===== config.mk =====
export PLATFORM = asap7
export DESIGN_NAME = fetch_unit_flat
export DESIGN_NICKNAME = d
export VERILOG_FILES = /design/src/rtl/fetch_if.sv /design/src/rtl/fetch_unit.sv /design/src/flat_wrapper.sv
export SDC_FILE = /design/constraint.sdc
export NUM_CORES = 1
export LEC_CHECK = 0
export BUFFER_PORTS_ARGS = -buffer_cell BUFx2_ASAP7_75t_R
export CAP_MARGIN = 30
export CORE_ASPECT_RATIO = 0.9
export CORE_MARGIN = 1.2
export CORE_UTILIZATION = 45
export CORNER = WC
export DETAILED_ROUTE_END_ITERATION = 10
export PLACE_DENSITY = 0.76
export SYNTH_ARGS = -nofsm -noshare
export SYNTH_HDL_FRONTEND = slang
export SYNTH_SLANG_ARGS = --single-unit
export TNS_END_PERCENT = 100

===== constraint.sdc =====
# times in ps, capacitances in fF
create_clock -name clk -period 800 [get_ports clk]
set_clock_uncertainty 5 [all_clocks]
set_input_delay 160 -clock clk [delete_from_list [all_inputs] [get_ports clk]]
set_output_delay 160 -clock clk [all_outputs]
set_load 2 [all_outputs]

===== src/rtl/fetch_if.sv =====
// fetch_if: fetch-stage bus bundle between fetch_unit and its imem / F-D / hazard neighbours
interface fetch_if;
  logic        stall_F;
  logic        branch_taken_E;
  logic [10:0] branch_target_E;
  logic [10:0] imem_addr;
  logic [15:0] imem_data;
  logic [15:0] instruction_F;
  logic [10:0] pc_F;
  logic        flush_F;
  logic        halted;
  logic [15:0] fetch_count;
  modport master(
    input  stall_F, branch_taken_E, branch_target_E, imem_data,
    output imem_addr, instruction_F, pc_F, flush_F, halted, fetch_count
  );
  modport slave(
    output stall_F, branch_taken_E, branch_target_E, imem_data,
    input  imem_addr, instruction_F, pc_F, flush_F, halted, fetch_count
  );
endinterface


===== src/rtl/fetch_unit.sv =====
// fetch_unit: MINI-RISC fetch stage owning the PC, boot/run/halt sequencing and a saturating issue counter
module fetch_unit #(
  parameter logic [10:0] RESET_PC    = 11'h000,
  parameter logic [4:0]  HALT_OPCODE = 5'b11111
) (
  input  logic  clk,
  input  logic  reset,
  fetch_if.master bus
);
  typedef enum logic [1:0] {BOOT, RUN, HALTED} state_t;
  state_t      r_state, w_state;
  logic [10:0] r_pc, w_pc;
  logic [15:0] r_cnt, w_cnt;
  logic        w_issue, w_hlt;
  always_ff @(posedge clk or posedge reset) begin
    if (reset) begin
      r_state <= BOOT;
      r_pc    <= RESET_PC;
      r_cnt   <= 16'h0000;
    end else begin
      r_state <= w_state;
      r_pc    <= w_pc;
      r_cnt   <= w_cnt;
    end
  end
  // a redirect outranks everything, including BOOT and a wrong-path HLT
  always_comb begin
    w_issue = r_state == RUN && !bus.stall_F && !bus.branch_taken_E;
    w_hlt   = bus.imem_data[15:11] == HALT_OPCODE;
    w_state = bus.branch_taken_E ? RUN :
              r_state == BOOT    ? RUN :
              w_issue && w_hlt   ? HALTED : r_state;
    w_pc    = bus.branch_taken_E ? bus.branch_target_E :
              w_issue && !w_hlt  ? r_pc + 11'd1 : r_pc;
    w_cnt   = w_issue && r_cnt != 16'hFFFF ? r_cnt + 16'd1 : r_cnt;
  end
  assign bus.imem_addr     = r_pc;
  assign bus.pc_F          = r_pc;
  assign bus.instruction_F = r_state == RUN ? bus.imem_data : 16'h0000;
  assign bus.flush_F       = bus.branch_taken_E;
  assign bus.halted        = r_state == HALTED;
  assign bus.fetch_count   = r_cnt;
endmodule


===== src/flat_wrapper.sv =====
// flat-port wrapper written by rule: the top's interface ports become plain ports
module fetch_unit_flat 
#(
  parameter logic [10:0] RESET_PC    = 11'h000,
  parameter logic [4:0]  HALT_OPCODE = 5'b11111
)
  (clk, reset, bus_stall_F, bus_branch_taken_E, bus_branch_target_E, bus_imem_data, bus_imem_addr, bus_instruction_F, bus_pc_F, bus_flush_F, bus_halted, bus_fetch_count);
  fetch_if bus_i ();
  input  logic clk;
  input  logic reset;
  input wire logic [$bits(bus_i.stall_F)-1:0] bus_stall_F;
  input wire logic [$bits(bus_i.branch_taken_E)-1:0] bus_branch_taken_E;
  input wire logic [$bits(bus_i.branch_target_E)-1:0] bus_branch_target_E;
  input wire logic [$bits(bus_i.imem_data)-1:0] bus_imem_data;
  output wire logic [$bits(bus_i.imem_addr)-1:0] bus_imem_addr;
  output wire logic [$bits(bus_i.instruction_F)-1:0] bus_instruction_F;
  output wire logic [$bits(bus_i.pc_F)-1:0] bus_pc_F;
  output wire logic [$bits(bus_i.flush_F)-1:0] bus_flush_F;
  output wire logic [$bits(bus_i.halted)-1:0] bus_halted;
  output wire logic [$bits(bus_i.fetch_count)-1:0] bus_fetch_count;
  assign bus_i.stall_F = bus_stall_F;
  assign bus_i.branch_taken_E = bus_branch_taken_E;
  assign bus_i.branch_target_E = bus_branch_target_E;
  assign bus_i.imem_data = bus_imem_data;
  assign bus_imem_addr = bus_i.imem_addr;
  assign bus_instruction_F = bus_i.instruction_F;
  assign bus_pc_F = bus_i.pc_F;
  assign bus_flush_F = bus_i.flush_F;
  assign bus_halted = bus_i.halted;
  assign bus_fetch_count = bus_i.fetch_count;
  fetch_unit #(.RESET_PC(RESET_PC), .HALT_OPCODE(HALT_OPCODE)) u_core (.clk(clk), .reset(reset), .bus(bus_i));
endmodule

==> insert_results.sql, run 1 <==
INSERT INTO impl_metrics (metric_group, metric, value, unit) VALUES
('final_layout', 'multi_input_logic_area', '13.2', 'um^2'),
('final_layout', 'post_layout_nonfiller_instances', '354', ''),
('final_layout', 'seq_cell_area', '11.0', 'um^2'),
('drt', 'detail_route.wirelength', '639', 'um'),
('clock_network', 'post_cts_resize_count', '0', ''),
('critical_path', 'r2r_end', 'u_core.bus.fetch_count[9]', ''),
('die', 'rows', '26', ''),
('placement', 'place.detailed.instances', '346', ''),
('final_layout', 'layout.filler_cells', '325', ''),
('grt', 'wire_length_of_the_first_global_routing_pass', '1040', 'um'),
('timing', 'max-slew-margin-rel', '35.3', '%'),
('die', 'io-pin-count', '87', ''),
('timing', 'final-hold-violation-count', '0', ''),
('synth', 'synthesized_area_divided_by_synthesized_cell_count', '0.137', 'um^2'),
('clock_network', 'clock_tree.root_cell', 'BUFx2_ASAP7_75t_R', ''),
('drt', 'first_pass_iters', '4', ''),
('drt', 'routed-wl-m3', '265', 'um'),
('min_path', 'min_delay_path_depth', '1', ''),
('synth', 'yosysSeqAreaShare', '40.2', '%'),
('synth', 'synthesis.yosys.warnings', '1', ''),
('grt', 'grt_start_max_net_pins', '30', ''),
('clock_network', 'clkLatencyLatePin', '75', 'ps'),
('synth', 'post-synth-top-area-cell', 'DFFASRHQNx1_ASAP7_75t_R', ''),
('timing', 'slew_of_the_pin_with_the_lowest_slew_margin', '207', 'ps'),
('die', 'die_area', '104', 'um^2'),
('drt', 'vias', '2339', ''),
('synth', 'ys_seq_elements', '29', ''),
('timing', 'timing.final.setup_violations', '0', ''),
('placement', 'port_buffers', '86', ''),
('final_layout', 'mostFrequentLayoutCells', 'BUFx2_ASAP7_75t_R (91), INVx1_ASAP7_75t_R (33), DFFASRHQNx1_ASAP7_75t_R (29), TIEHIx1_ASAP7_75t_R (29), AND3x1_ASAP7_75t_R (19)', ''),
('timing', 'period_minus_slack', '577', 'ps'),
('drt', 'vias_per_cell', '6.61', ''),
('synth', 'postSynth.asyncResetShare', '100', '%'),
('drt', 'topRoutingLayerUsed', 'M5', ''),
('critical_path', 'setup.worst_path.start_class', 'flip-flop', ''),
('critical_path', 'crit_path_max_fanout', '18', ''),
('timing', 'finalMaxSlewViolations', '0', ''),
('drt', 'drt_iter0_drc', '91', ''),
('clock_network', 'htree_num_levels', '2', ''),
('final_layout', 'nets', '332', ''),
('clock_network', 'cts_buffers', '5', ''),
('die', 'floorplan.initialDensity', '47.7', '%'),
('min_path', 'min_to', 'u_core.bus.fetch_count[3]', ''),
('power_and_ir_drop', 'vdd_drop_max', '0.00100', 'V'),
('critical_path', 'worst-r2r-cell-count', '4', ''),
('synth', 'ys.flop_type', 'DFFASRHQNx1_ASAP7_75t_R', ''),
('placement', 'place_congestion', '0.569', ''),
('power_and_ir_drop', 'leakage', '324', 'nW'),
('grt', 'grt_use_total', '7.62', '%'),
('grt', 'grt_pass1_vias', '2212', ''),
('placement', 'post-dp-hpwl', '500', 'um'),
('drt', 'remaining_drc_errors', '0', ''),
('power_and_ir_drop', 'cellPowerDensity', '3120', 'nW/um^2'),
('run_status', 'status', 'completed', ''),
('critical_path', 'end_kind', 'primary output', ''),
('min_path', 'hold_path_startpoint', 'u_core.bus.fetch_count[3]', ''),
('timing', 'max_freq', '1.73', 'GHz'),
('timing', 'final.setup.tns', '0', 'ps'),
('critical_path', 'timing.critical_path.required', '635', 'ps'),
('critical_path', 'setup.reg_to_reg.worst_slack', '264', 'ps'),
('synth', 'synth_top_cells_by_area', 'DFFASRHQNx1_ASAP7_75t_R (40%), AND3x1_ASAP7_75t_R (6.1%), INVx1_ASAP7_75t_R (5.4%)', ''),
('drt', 'routedLengthm2', '229', 'um'),
('drt', 'wl_m4', '106', 'um'),
('timing', 'unrepaired_setup_endpoints_after_global_routing', 'no', ''),
('clock_network', 'worst_setup_hold_path_clk_slew', '44', 'ps'),
('synth', 'postSynthCellCount', '200', ''),
('die', 'fp.dieW', '10.6', 'um'),
('final_layout', 'layout_commonest_cell', 'BUFx2_ASAP7_75t_R', ''),
('synth', 'synth_top_area_share', '40.2', '%'),
('critical_path', 'crit-reg2reg-launch', 'u_core.r_state[1]', ''),
('die', 'die-height', '9.79', 'um');
==> stage by stage <==
step / util [%] / worst slack [ps] / cell area, um^2
floorplan: - / 354 / 28.5
global placement: 60.8 / 287 / 34.8
global route: 62.4 / 199 / 35.7
CTS: 62.4 / 224 / 35.7
detailed placement: 60.8 / 279 / 34.8
finish: 62.4 / 223 / 35.7
==> registers in the layout (all words and copies together) (netlist names) <==
register,count
u_core.r_state,2
u_core.bus.fetch_count,16
u_core.bus.imem_addr,11
==> critical path, stage by stage (launching register included) <==
cell                     delay, ps
DFFASRHQNx1_ASAP7_75t_R        125
INVx1_ASAP7_75t_R              106
AND3x1_ASAP7_75t_R              68
BUFx2_ASAP7_75t_R               35
==> cells in the mapped netlist, types with 4 or more instances <==
cell type,count
AND3x1_ASAP7_75t_R,19
AO221x1_ASAP7_75t_R,9
AO32x1_ASAP7_75t_R,5
BUFx2_ASAP7_75t_R,17
DFFASRHQNx1_ASAP7_75t_R,29
INVx1_ASAP7_75t_R,34
NAND2x1_ASAP7_75t_R,5
NOR3x1_ASAP7_75t_R,7
OA211x2_ASAP7_75t_R,4
OA21x2_ASAP7_75t_R,4
OR2x2_ASAP7_75t_R,4
OR3x1_ASAP7_75t_R,10
OR4x1_ASAP7_75t_R,14
OR5x1_ASAP7_75t_R,6
XNOR2x1_ASAP7_75t_R,4
XNOR2x2_ASAP7_75t_R,9
==> layer usage <==
layer / vias up / track usage, %
M7: - / 0
M6: 0 / 0
M5: 0 / 3.37
M4: 52 / 5.13
M3: 217 / 12.9
M2: 1203 / 16.5
M1: 867 / -
==> cell type report <==
type / instances / share of cell area [%]
clock buffer: 8 / 2.57
tie: 29 / 3.55
multi-input combinational: 115 / 36.9
timing repair buffer: 86 / 17.6
sequential: 29 / 30.8
tap: 52 / 4.25
inverter: 35 / 4.37
==> kinds of logic (layout without fill, tap and decap cells) <==
kind of cell | after synthesis | after routing | share of synthesized area (%)
AND/OR/NAND/NOR | 73 | 73 | 26.9
buffers and inverters | 55 | 129 | 11.4
other | 1 | 29 | 0.160
XOR/XNOR | 13 | 13 | 7.84
AO/OA/AOI/OAI | 29 | 29 | 13.4
flip-flops | 29 | 29 | 40.2
==> how the worst max path moves through the flow <==
stage | start | to | slack (ps) | depth (start not counted)
after CTS | u_core.r_state[0] | bus_instruction_F[0] | 224 | 3
after detailed placement | u_core.r_state[1] | u_core.bus.fetch_count[6] | 279 | 4
after floorplan | u_core.r_state[0] | bus_instruction_F[10] | 354 | 3
after global routing | u_core.r_state[0] | bus_instruction_F[0] | 199 | 3
final | u_core.r_state[0] | bus_instruction_F[0] | 223 | 3
after global placement | u_core.r_state[1] | u_core.bus.fetch_count[6] | 287 | 4
==> where the power goes <==
| group | switching (W) | internal, W |
|---|---|---|
| Clock | 0.0000118 | 0.0000156 |
| Combinational | 0.0000204 | 0.0000197 |
| Sequential | 0.00000709 | 0.0000364 |
No activity file was read; power rests on OpenSTA's default activity.
==> run 2: changes to the inputs <==
--- a/config.mk
+++ b/config.mk
@@ -5,6 +5,7 @@
 export SDC_FILE = /design/constraint.sdc
 export NUM_CORES = 1
 export LEC_CHECK = 0
+export ABC_AREA = 1
 export BUFFER_PORTS_ARGS = -buffer_cell BUFx2_ASAP7_75t_R
 export CAP_MARGIN = 30
 export CORE_ASPECT_RATIO = 0.9
@@ -12,7 +13,7 @@
 export CORE_UTILIZATION = 45
 export CORNER = WC
 export DETAILED_ROUTE_END_ITERATION = 10
-export PLACE_DENSITY = 0.76
+export PLACE_DENSITY = 0.77
 export SYNTH_ARGS = -nofsm -noshare
 export SYNTH_HDL_FRONTEND = slang
 export SYNTH_SLANG_ARGS = --single-unit
==> constraint.sdc (replaced) <==
# times in ps, capacitances in fF
create_clock -name clk -period 470 [get_ports clk]
set_clock_uncertainty 5 [all_clocks]
set_input_delay 94 -clock clk [delete_from_list [all_inputs] [get_ports clk]]
set_output_delay 94 -clock clk [all_outputs]
set_load 2 [all_outputs]
==> run 2 against run 1 <==
  * First-iteration DRC count down 20%
  * Area after synthesis increased by 16%
  * Core utilization decreased by 0.92 points
  * Die area is 12% higher
  * Sequential power is 71% higher
  * Non-clock buffer count is 12 higher
  * Via count up 6.5%
  * Wire length increased by 3.1%
  * Clock power increased by 18%
  * Highest routed layer unchanged
==> insert_results.sql, run 2 <==
INSERT INTO impl_metrics (metric_group, metric, value, unit) VALUES
('synth', 'yosys.cell_count.top_type', 'INVx1_ASAP7_75t_R', ''),
('synth', 'postSynthCellCount', '254', ''),
('synth', 'synth_top_area_share', '34.6', '%'),
('grt', 'grt_pass1_vias', '2430', ''),
('final_layout', 'layout.filler_cells', '405', ''),
('clock_network', 'clkLatencyLatePin', '73', 'ps'),
('timing', 'final.setup.tns', '0', 'ps'),
('critical_path', 'cp_num_buf_inv', '3', ''),
('placement', 'place_congestion', '0.530', ''),
('critical_path', 'crit_arrival', '354', 'ps'),
('min_path', 'min_delay_path_depth', '3', ''),
('timing', 'slew_of_the_pin_with_the_lowest_slew_margin', '195', 'ps'),
('final_layout', 'mostFrequentLayoutCells', 'BUFx2_ASAP7_75t_R (106), INVx1_ASAP7_75t_R (37), DFFASRHQNx1_ASAP7_75t_R (29), TIEHIx1_ASAP7_75t_R (29), NAND2x1_ASAP7_75t_R (28)', ''),
('min_path', 'min_to', 'u_core.bus.imem_addr[2]', ''),
('critical_path', 'crit-reg2reg-launch', 'u_core.bus.fetch_count[1]', ''),
('critical_path', 'crit_path_cell_trace', 'INVx1 > BUFx2 > AND3x1 > BUFx2', ''),
('final_layout', 'antenna-diode-count', '0', ''),
('clock_network', 'cts.sink_count', '29', ''),
('timing', 'max-slew-margin-rel', '39.0', '%'),
('synth', 'postSynth.asyncResetShare', '100', '%'),
('placement', 'post-dp-hpwl', '554', 'um'),
('synth', 'ys.flop_type', 'DFFASRHQNx1_ASAP7_75t_R', ''),
('synth', 'synthXorXnorAreaFrac', '5.56', '%'),
('drt', 'remaining_drc_errors', '0', ''),
('timing', 'finalMaxSlewViolations', '0', ''),
('critical_path', 'setup.worst_path.start_class', 'flip-flop', ''),
('grt', 'grt_start_max_net_pins', '30', ''),
('clock_network', 'worst_setup_hold_path_clk_slew', '44', 'ps'),
('clock_network', 'clock_tree.buffer_depth', '2', ''),
('final_layout', 'seq_cell_area', '11.0', 'um^2'),
('critical_path', 'critical_path_class', 'reg -> out', ''),
('synth', 'post-synth-top-area-cell', 'DFFASRHQNx1_ASAP7_75t_R', ''),
('final_layout', 'multi_input_logic_area', '17.5', 'um^2'),
('grt', 'grt_use_m3', '13.9', '%'),
('die', 'die-height', '10.4', 'um'),
('critical_path', 'end_kind', 'primary output', ''),
('critical_path', 'timing.critical_path.required', '371', 'ps'),
('grt', 'grt_overflow', '0', ''),
('die', 'fp.dieW', '11.3', 'um'),
('die', 'rows', '28', ''),
('synth', 'netlist_area', '31.8', 'um^2'),
('drt', 'drt_iter0_drc', '73', ''),
('synth', 'ys_seq_elements', '29', ''),
('timing', 'timing.final.setup_violations', '0', ''),
('critical_path', 'crit_path_max_fanout', '17', ''),
('grt', 'top_usage_layer', 'M2', ''),
('grt', 'wire_length_of_the_first_global_routing_pass', '1070', 'um'),
('die', 'io-pin-count', '87', ''),
('min_path', 'hold_path_startpoint', 'bus_branch_target_E[2]', ''),
('drt', 'antenna_violating_nets_post_route', '0', ''),
('grt', 'grt_util_m4', '2.27', '%'),
('clock_network', 'clock_tree.root_cell', 'BUFx2_ASAP7_75t_R', ''),
('final_layout', 'largest_reg_flops', '16', ''),
('final_layout', 'nets', '400', ''),
('grt', 'grt_use_total', '7.07', '%'),
('synth', 'post_synth_num_cell_types', '21', ''),
('synth', 'synth-compound-area-share', '16.4', '%'),
('final_layout', 'drive_above_1_share', '38.4', '%'),
('grt', 'm2_usage', '14.6', '%'),
('drt', 'drt-wirelength-per-cell', '1.55', 'um'),
('timing', 'period_minus_slack', '453', 'ps'),
('drt', 'detail_route.wirelength', '659', 'um'),
('timing', 'final-hold-violation-count', '0', ''),
('clock_network', 'cts_buffers', '5', ''),
('synth', 'yosysSeqAreaShare', '34.6', '%'),
('flow_run', 'drv.max_cap_violation_count', '0', ''),
('clock_network', 'htree_num_levels', '2', ''),
('timing', 'post-route-worst-setup-slack', '17.5', 'ps'),
('die', 'floorplan.initialDensity', '47.7', '%'),
('synth', 'synthesized_area_divided_by_synthesized_cell_count', '0.125', 'um^2'),
('drt', 'vias', '2490', ''),
('synth', 'post_synth_most_frequent_cells', 'INVx1_ASAP7_75t_R (38), DFFASRHQNx1_ASAP7_75t_R (29), NAND2x1_ASAP7_75t_R (28), NOR2x1_ASAP7_75t_R (27), AND3x1_ASAP7_75t_R (22)', ''),
('die', 'die_area', '117', 'um^2'),
('power_and_ir_drop', 'cellPowerDensity', '4990', 'nW/um^2'),
('placement', 'pre_cts_slack', '40.8', 'ps'),
('critical_path', 'cp_top_family', 'buffers and inverters', ''),
('synth', 'main_combinational_cell_family_by_area_after_synthesis', 'simple AND/OR/NAND/NOR gates', ''),
('synth', 'synthSimpleGateAreaFrac', '33.1', '%'),
('critical_path', 'r2r_end', 'u_core.bus.fetch_count[0]', ''),
('die', 'core_area', '66.5', 'um^2'),
('clock_network', 'cts_tree', 'built', ''),
('critical_path', 'path_common_cell', 'BUFx2_ASAP7_75t_R', ''),
('run_status', 'status', 'completed', ''),
('final_layout', 'layout_commonest_cell', 'BUFx2_ASAP7_75t_R', ''),
('timing', 'min_period_over_period', '96.3', '%'),
('final_layout', 'area.growth.synth_to_final', '28.8', '%'),
('critical_path', 'worst_path_slowest_cell', 'DFFASRHQNx1_ASAP7_75t_R', ''),
('power_and_ir_drop', 'leakage', '399', 'nW'),
('critical_path', 'setup.reg_to_reg.worst_slack', '40', 'ps'),
('synth', 'synth_top_cells_by_area', 'DFFASRHQNx1_ASAP7_75t_R (35%), NAND2x1_ASAP7_75t_R (7.7%), NOR2x1_ASAP7_75t_R (7.4%)', ''),
('timing', 'unrepaired_setup_endpoints_after_global_routing', 'no', ''),
('synth', 'synthesis.yosys.warnings', '1', ''),
('drt', 'vias_per_cell', '5.85', ''),
('synth', 'synthAdderAreaFrac', '0', '%'),
('critical_path', 'worst-r2r-cell-count', '6', ''),
('min_path', 'hold_path_class', 'in -> reg', ''),
('power_and_ir_drop', 'vdd_drop_max', '0.00135', 'V'),
('placement', 'port_buffers', '86', ''),
('critical_path', 'worst_path_largest_cell_delay', '102', 'ps'),
('timing', 'max_freq', '2.21', 'GHz'),
('drt', 'first_pass_iters', '2', '');
run 2: worst max-delay path by stage:
stage / startpoint / to / slack, ps / cells after the start
floorplan: u_core.bus.fetch_count[1] / u_core.bus.fetch_count[4] / 68 / 7
global placement: u_core.bus.fetch_count[5] / u_core.bus.fetch_count[0] / 48 / 6
detailed placement: u_core.bus.fetch_count[5] / u_core.bus.fetch_count[0] / 41 / 6
CTS: u_core.r_state[0] / bus_instruction_F[8] / 18 / 4
global route: u_core.r_state[0] / bus_instruction_F[8] / 1 / 4
finish: u_core.r_state[0] / bus_instruction_F[8] / 17 / 4
run 2: worst min-delay path, delay by kind of cell:
kind | cells | cell delay, ps
buffers and inverters | 1 | 23
and+or+nand+nor | 2 | 32
run 2: per-stage QoR:
stage | cell area (um^2) | cells | util (%) | hold slack (ps) | total power, W
2_1_floorplan | 33.0 | 282 | - | 74.0 | 0.000147
3_3_place_gp | 40.2 | 417 | 60.5 | 78.0 | 0.000173
3_5_place_dp | 40.2 | 417 | 60.5 | 76.6 | 0.000174
4_1_cts | 40.9 | 426 | 61.5 | 40.8 | 0.000206
5_1_grt | 40.9 | 426 | 61.5 | 37.7 | 0.000214
6_report | 40.9 | 426 | 61.5 | 43.5 | 0.000204
run 2: cell families after synthesis:
| group | after synthesis |
|---|---|
| AOI/OAI and AO/OA | 47 |
| xor gates and xnor gates | 11 |
| buffers and inverters | 58 |
| DFF | 29 |
| other | 1 |
| and+or+nand+nor | 108 |
run 2: final cells by class:
cell class	instances	area share, %
multi-input cells	166	42.7
repair buffers	98	17.5
well taps	56	3.99
tie cells	29	3.10
inverters	40	4.39
flip-flops and latches	29	26.9
clock buffers	8	1.43
run 2: timing repair:
item / CTS / global route
endpoints found under the setup margin: 16 / 0
hold buffers: 0 / 0
setup buffers: 1 / 0
resized for setup: 0 / 0
run 2: per-layer routing:
layer | wire length [um] | vias to the layer above
M3 | 309 | 154
M7 | 0 | -
M6 | 0 | 0
M4 | 57 | 61
M2 | 236 | 1282
M5 | 56 | 0
M1 | - | 993
run 2: power by group:
group / leakage (nW) / switching, W / internal, W / total [W]
Sequential: 67.2 / 0.0000116 / 0.0000626 / 0.0000743
Combinational: 324 / 0.0000532 / 0.0000439 / 0.0000974
Clock: 7.54 / 0.0000190 / 0.0000133 / 0.0000323
Total: 399 / 0.0000839 / 0.000120 / 0.000204
==> run 3: changes to the inputs <==
--- a/config.mk
+++ b/config.mk
@@ -8,7 +8,6 @@
 export ABC_AREA = 1
 export BUFFER_PORTS_ARGS = -buffer_cell BUFx2_ASAP7_75t_R
 export CAP_MARGIN = 30
-export CORE_ASPECT_RATIO = 0.9
 export CORE_MARGIN = 1.2
 export CORE_UTILIZATION = 45
 export CORNER = WC
==> constraint.sdc (replaced) <==
# times in ps, capacitances in fF
create_clock -name clk -period 470 [get_ports clk]
set_clock_uncertainty 5 [all_clocks]
set_input_delay 94 -clock clk [delete_from_list [all_inputs] [get_ports clk]]
set_output_delay 94 -clock clk [all_outputs]
set_load 1 [all_outputs]
==> run 3 against run 2 <==
  * Cell count is 0.47% higher
  * Cell area is 0.21% higher
  * Sequential cell count stayed put
  * Clock power is 6.8% higher
  * Maximum frequency is 1.4% higher
  * Die area hardly changed
  * Largest power group unchanged
==> insert_results.sql, run 3 (synthesis gave the netlist of run 2 again) <==
INSERT INTO impl_metrics (metric_group, metric, value, unit) VALUES
('timing', 'max_freq', '2.24', 'GHz'),
('drt', 'vias', '2489', ''),
('timing', 'final.setup.tns', '0', 'ps'),
('timing', 'max-slew-margin-rel', '37.8', '%'),
('critical_path', 'end_kind', 'primary output', ''),
('timing', 'final-hold-violation-count', '0', ''),
('final_layout', 'post_layout_nonfiller_instances', '428', ''),
('die', 'fp.dieW', '10.8', 'um'),
('die', 'floorplan.initialDensity', '47.1', '%'),
('final_layout', 'nets', '399', ''),
('critical_path', 'crit_arrival', '347', 'ps'),
('grt', 'grt_use_total', '7.09', '%'),
('placement', 'place_area', '40.4', 'um^2'),
('drt', 'first_pass_iters', '2', ''),
('grt', 'grt_start_max_net_pins', '30', ''),
('run_status', 'status', 'completed', ''),
('timing', 'min_period_over_period', '94.9', '%'),
('critical_path', 'crit_path_cell_trace', 'INVx1 > BUFx3 > AND3x1 > BUFx2', ''),
('power_and_ir_drop', 'cellPowerDensity', '4880', 'nW/um^2'),
('final_layout', 'largest_reg_flops', '16', ''),
('clock_network', 'clkLatencyLatePin', '73', 'ps'),
('placement', 'place_congestion', '0.547', ''),
('placement', 'place.detailed.instances', '421', ''),
('clock_network', 'post-cts-setup-buffers', '0', ''),
('final_layout', 'design_area', '41.0', 'um^2'),
('clock_network', 'clock_tree.root_cell', 'BUFx2_ASAP7_75t_R', ''),
('grt', 'grt_overflow', '0', ''),
('timing', 'slew_of_the_pin_with_the_lowest_slew_margin', '199', 'ps'),
('timing', 'unrepaired_setup_endpoints_after_global_routing', 'no', ''),
('timing', 'post-route-worst-setup-slack', '23.7', 'ps'),
('placement', 'pre_cts_slack', '37.4', 'ps'),
('critical_path', 'worst_path_largest_cell_delay', '120', 'ps'),
('placement', 'port_buffers', '86', ''),
('drt', 'antenna_violating_nets_post_route', '0', ''),
('final_layout', 'layout_commonest_cell', 'BUFx2_ASAP7_75t_R', ''),
('clock_network', 'cts_buffers', '5', ''),
('drt', 'drt_iter0_drc', '27', ''),
('timing', 'finalMaxSlewViolations', '0', ''),
('flow_run', 'drv.max_cap_violation_count', '0', ''),
('power_and_ir_drop', 'leakage', '399', 'nW'),
('final_layout', 'layout.filler_cells', '407', ''),
('power_and_ir_drop', 'vdd_drop_max', '0.00141', 'V'),
('timing', 'period_minus_slack', '446', 'ps'),
('drt', 'vias_per_cell', '5.82', ''),
('final_layout', 'mostFrequentLayoutCells', 'BUFx2_ASAP7_75t_R (102), INVx1_ASAP7_75t_R (37), DFFASRHQNx1_ASAP7_75t_R (29), TIEHIx1_ASAP7_75t_R (29), NAND2x1_ASAP7_75t_R (28)', ''),
('die', 'core_area', '67.4', 'um^2'),
('clock_network', 'worst_setup_hold_path_clk_slew', '42', 'ps'),
('placement', 'post-dp-hpwl', '555', 'um'),
('final_layout', 'drive_above_1_share', '38.0', '%'),
('grt', 'grt_pass1_vias', '2487', ''),
('final_layout', 'antenna-diode-count', '0', ''),
('drt', 'remaining_drc_errors', '0', ''),
('die', 'die-height', '10.8', 'um'),
('final_layout', 'area.growth.synth_to_final', '29.1', '%'),
('timing', 'timing.final.setup_violations', '0', ''),
('clock_network', 'cts.sink_count', '29', ''),
('clock_network', 'htree_num_levels', '2', ''),
('min_path', 'hold_path_startpoint', 'bus_branch_target_E[2]', ''),
('critical_path', 'worst_path_slowest_cell', 'DFFASRHQNx1_ASAP7_75t_R', ''),
('critical_path', 'setup.reg_to_reg.worst_slack', '27', 'ps'),
('clock_network', 'cts_tree', 'built', ''),
('critical_path', 'setup.worst_path.start_class', 'flip-flop', ''),
('critical_path', 'crit_path_max_fanout', '18', ''),
('die', 'rows', '30', ''),
('power_and_ir_drop', 'fin_total_pwr', '0.000200', 'W'),
('drt', 'drt-wirelength-per-cell', '1.55', 'um'),
('critical_path', 'critical_path.startpoint', 'u_core.r_state[0]', ''),
('critical_path', 'crit-reg2reg-launch', 'u_core.bus.fetch_count[5]', ''),
('clock_network', 'clock_tree.buffer_depth', '2', ''),
('die', 'io-pin-count', '87', ''),
('die', 'die_area', '117', 'um^2'),
('grt', 'wire_length_of_the_first_global_routing_pass', '1060', 'um'),
('critical_path', 'critical_path_class', 'reg -> out', ''),
('critical_path', 'timing.critical_path.required', '371', 'ps'),
('min_path', 'hold_path_class', 'in -> reg', ''),
('drt', 'detail_route.wirelength', '665', 'um');
==> run 3: changes by cell type in the layout (fill, tap and decap cells not counted) <==
| cell | delta |
|---|---|
| BUFx2_ASAP7_75t_R | -4 |
| BUFx8_ASAP7_75t_R | +1 |
| BUFx3_ASAP7_75t_R | +1 |
==> run 3: where the power goes <==
group | internal [W] | switching, W | leakage, nW
Sequential | 0.0000626 | 0.0000112 | 67.2
Combinational | 0.0000442 | 0.0000473 | 323
Clock | 0.0000157 | 0.0000188 | 8.96
Total | 0.000122 | 0.0000774 | 399
==> run 3: cell type report <==
type | instances | area, um^2 | area share (%)
sequential | 29 | 11.0 | 26.8
tie | 29 | 1.27 | 3.09
inverter | 40 | 1.79 | 4.38
tap | 60 | 1.75 | 4.27
timing repair buffer | 97 | 7.09 | 17.3
clock buffer | 7 | 0.612 | 1.49
multi-input combinational | 166 | 17.5 | 42.7
==> run 3: per-stage QoR <==
step	hold slack, ps	utilization, %
floorplan	74.0	-
global placement	77.6	59.9
detailed placement	80.2	59.9
CTS	40.5	60.8
global route	36.8	60.8
finish	42.2	60.8
==> run 3: critical path: cells and delay by family (launching register included) <==
kind	cells	cell delay (ps)
flops	1	120
buf+inv	3	106
simple gates	1	48
==> run 3: per-layer routing <==
layer	routed length, um	vias up	global-route usage, %
M7	0	-	0
M6	0	0	0
M5	56	0	3.42
M4	64	56	2.87
M3	310	124	14.0
M2	234	1319	14.4
M1	-	990	-
==> run 3: final timing paths <==
kind / endpoint / cells past startpoint
setup / recovery: bus_instruction_F[12] / 4
hold / removal: u_core.bus.imem_addr[2] / 3
setup reg to reg: u_core.bus.fetch_count[0] / 6
hold reg to reg: u_core.bus.imem_addr[10] / 1
max in group asynchronous: u_core.bus.fetch_count[8] / 2
min in group asynchronous: u_core.bus.fetch_count[5] / 2
==> run 3: timing repair <==
item,4_1_cts,5_1_grt
gates resized for setup,0,1
hold buffers,0,0
endpoints found under the setup margin,0,16
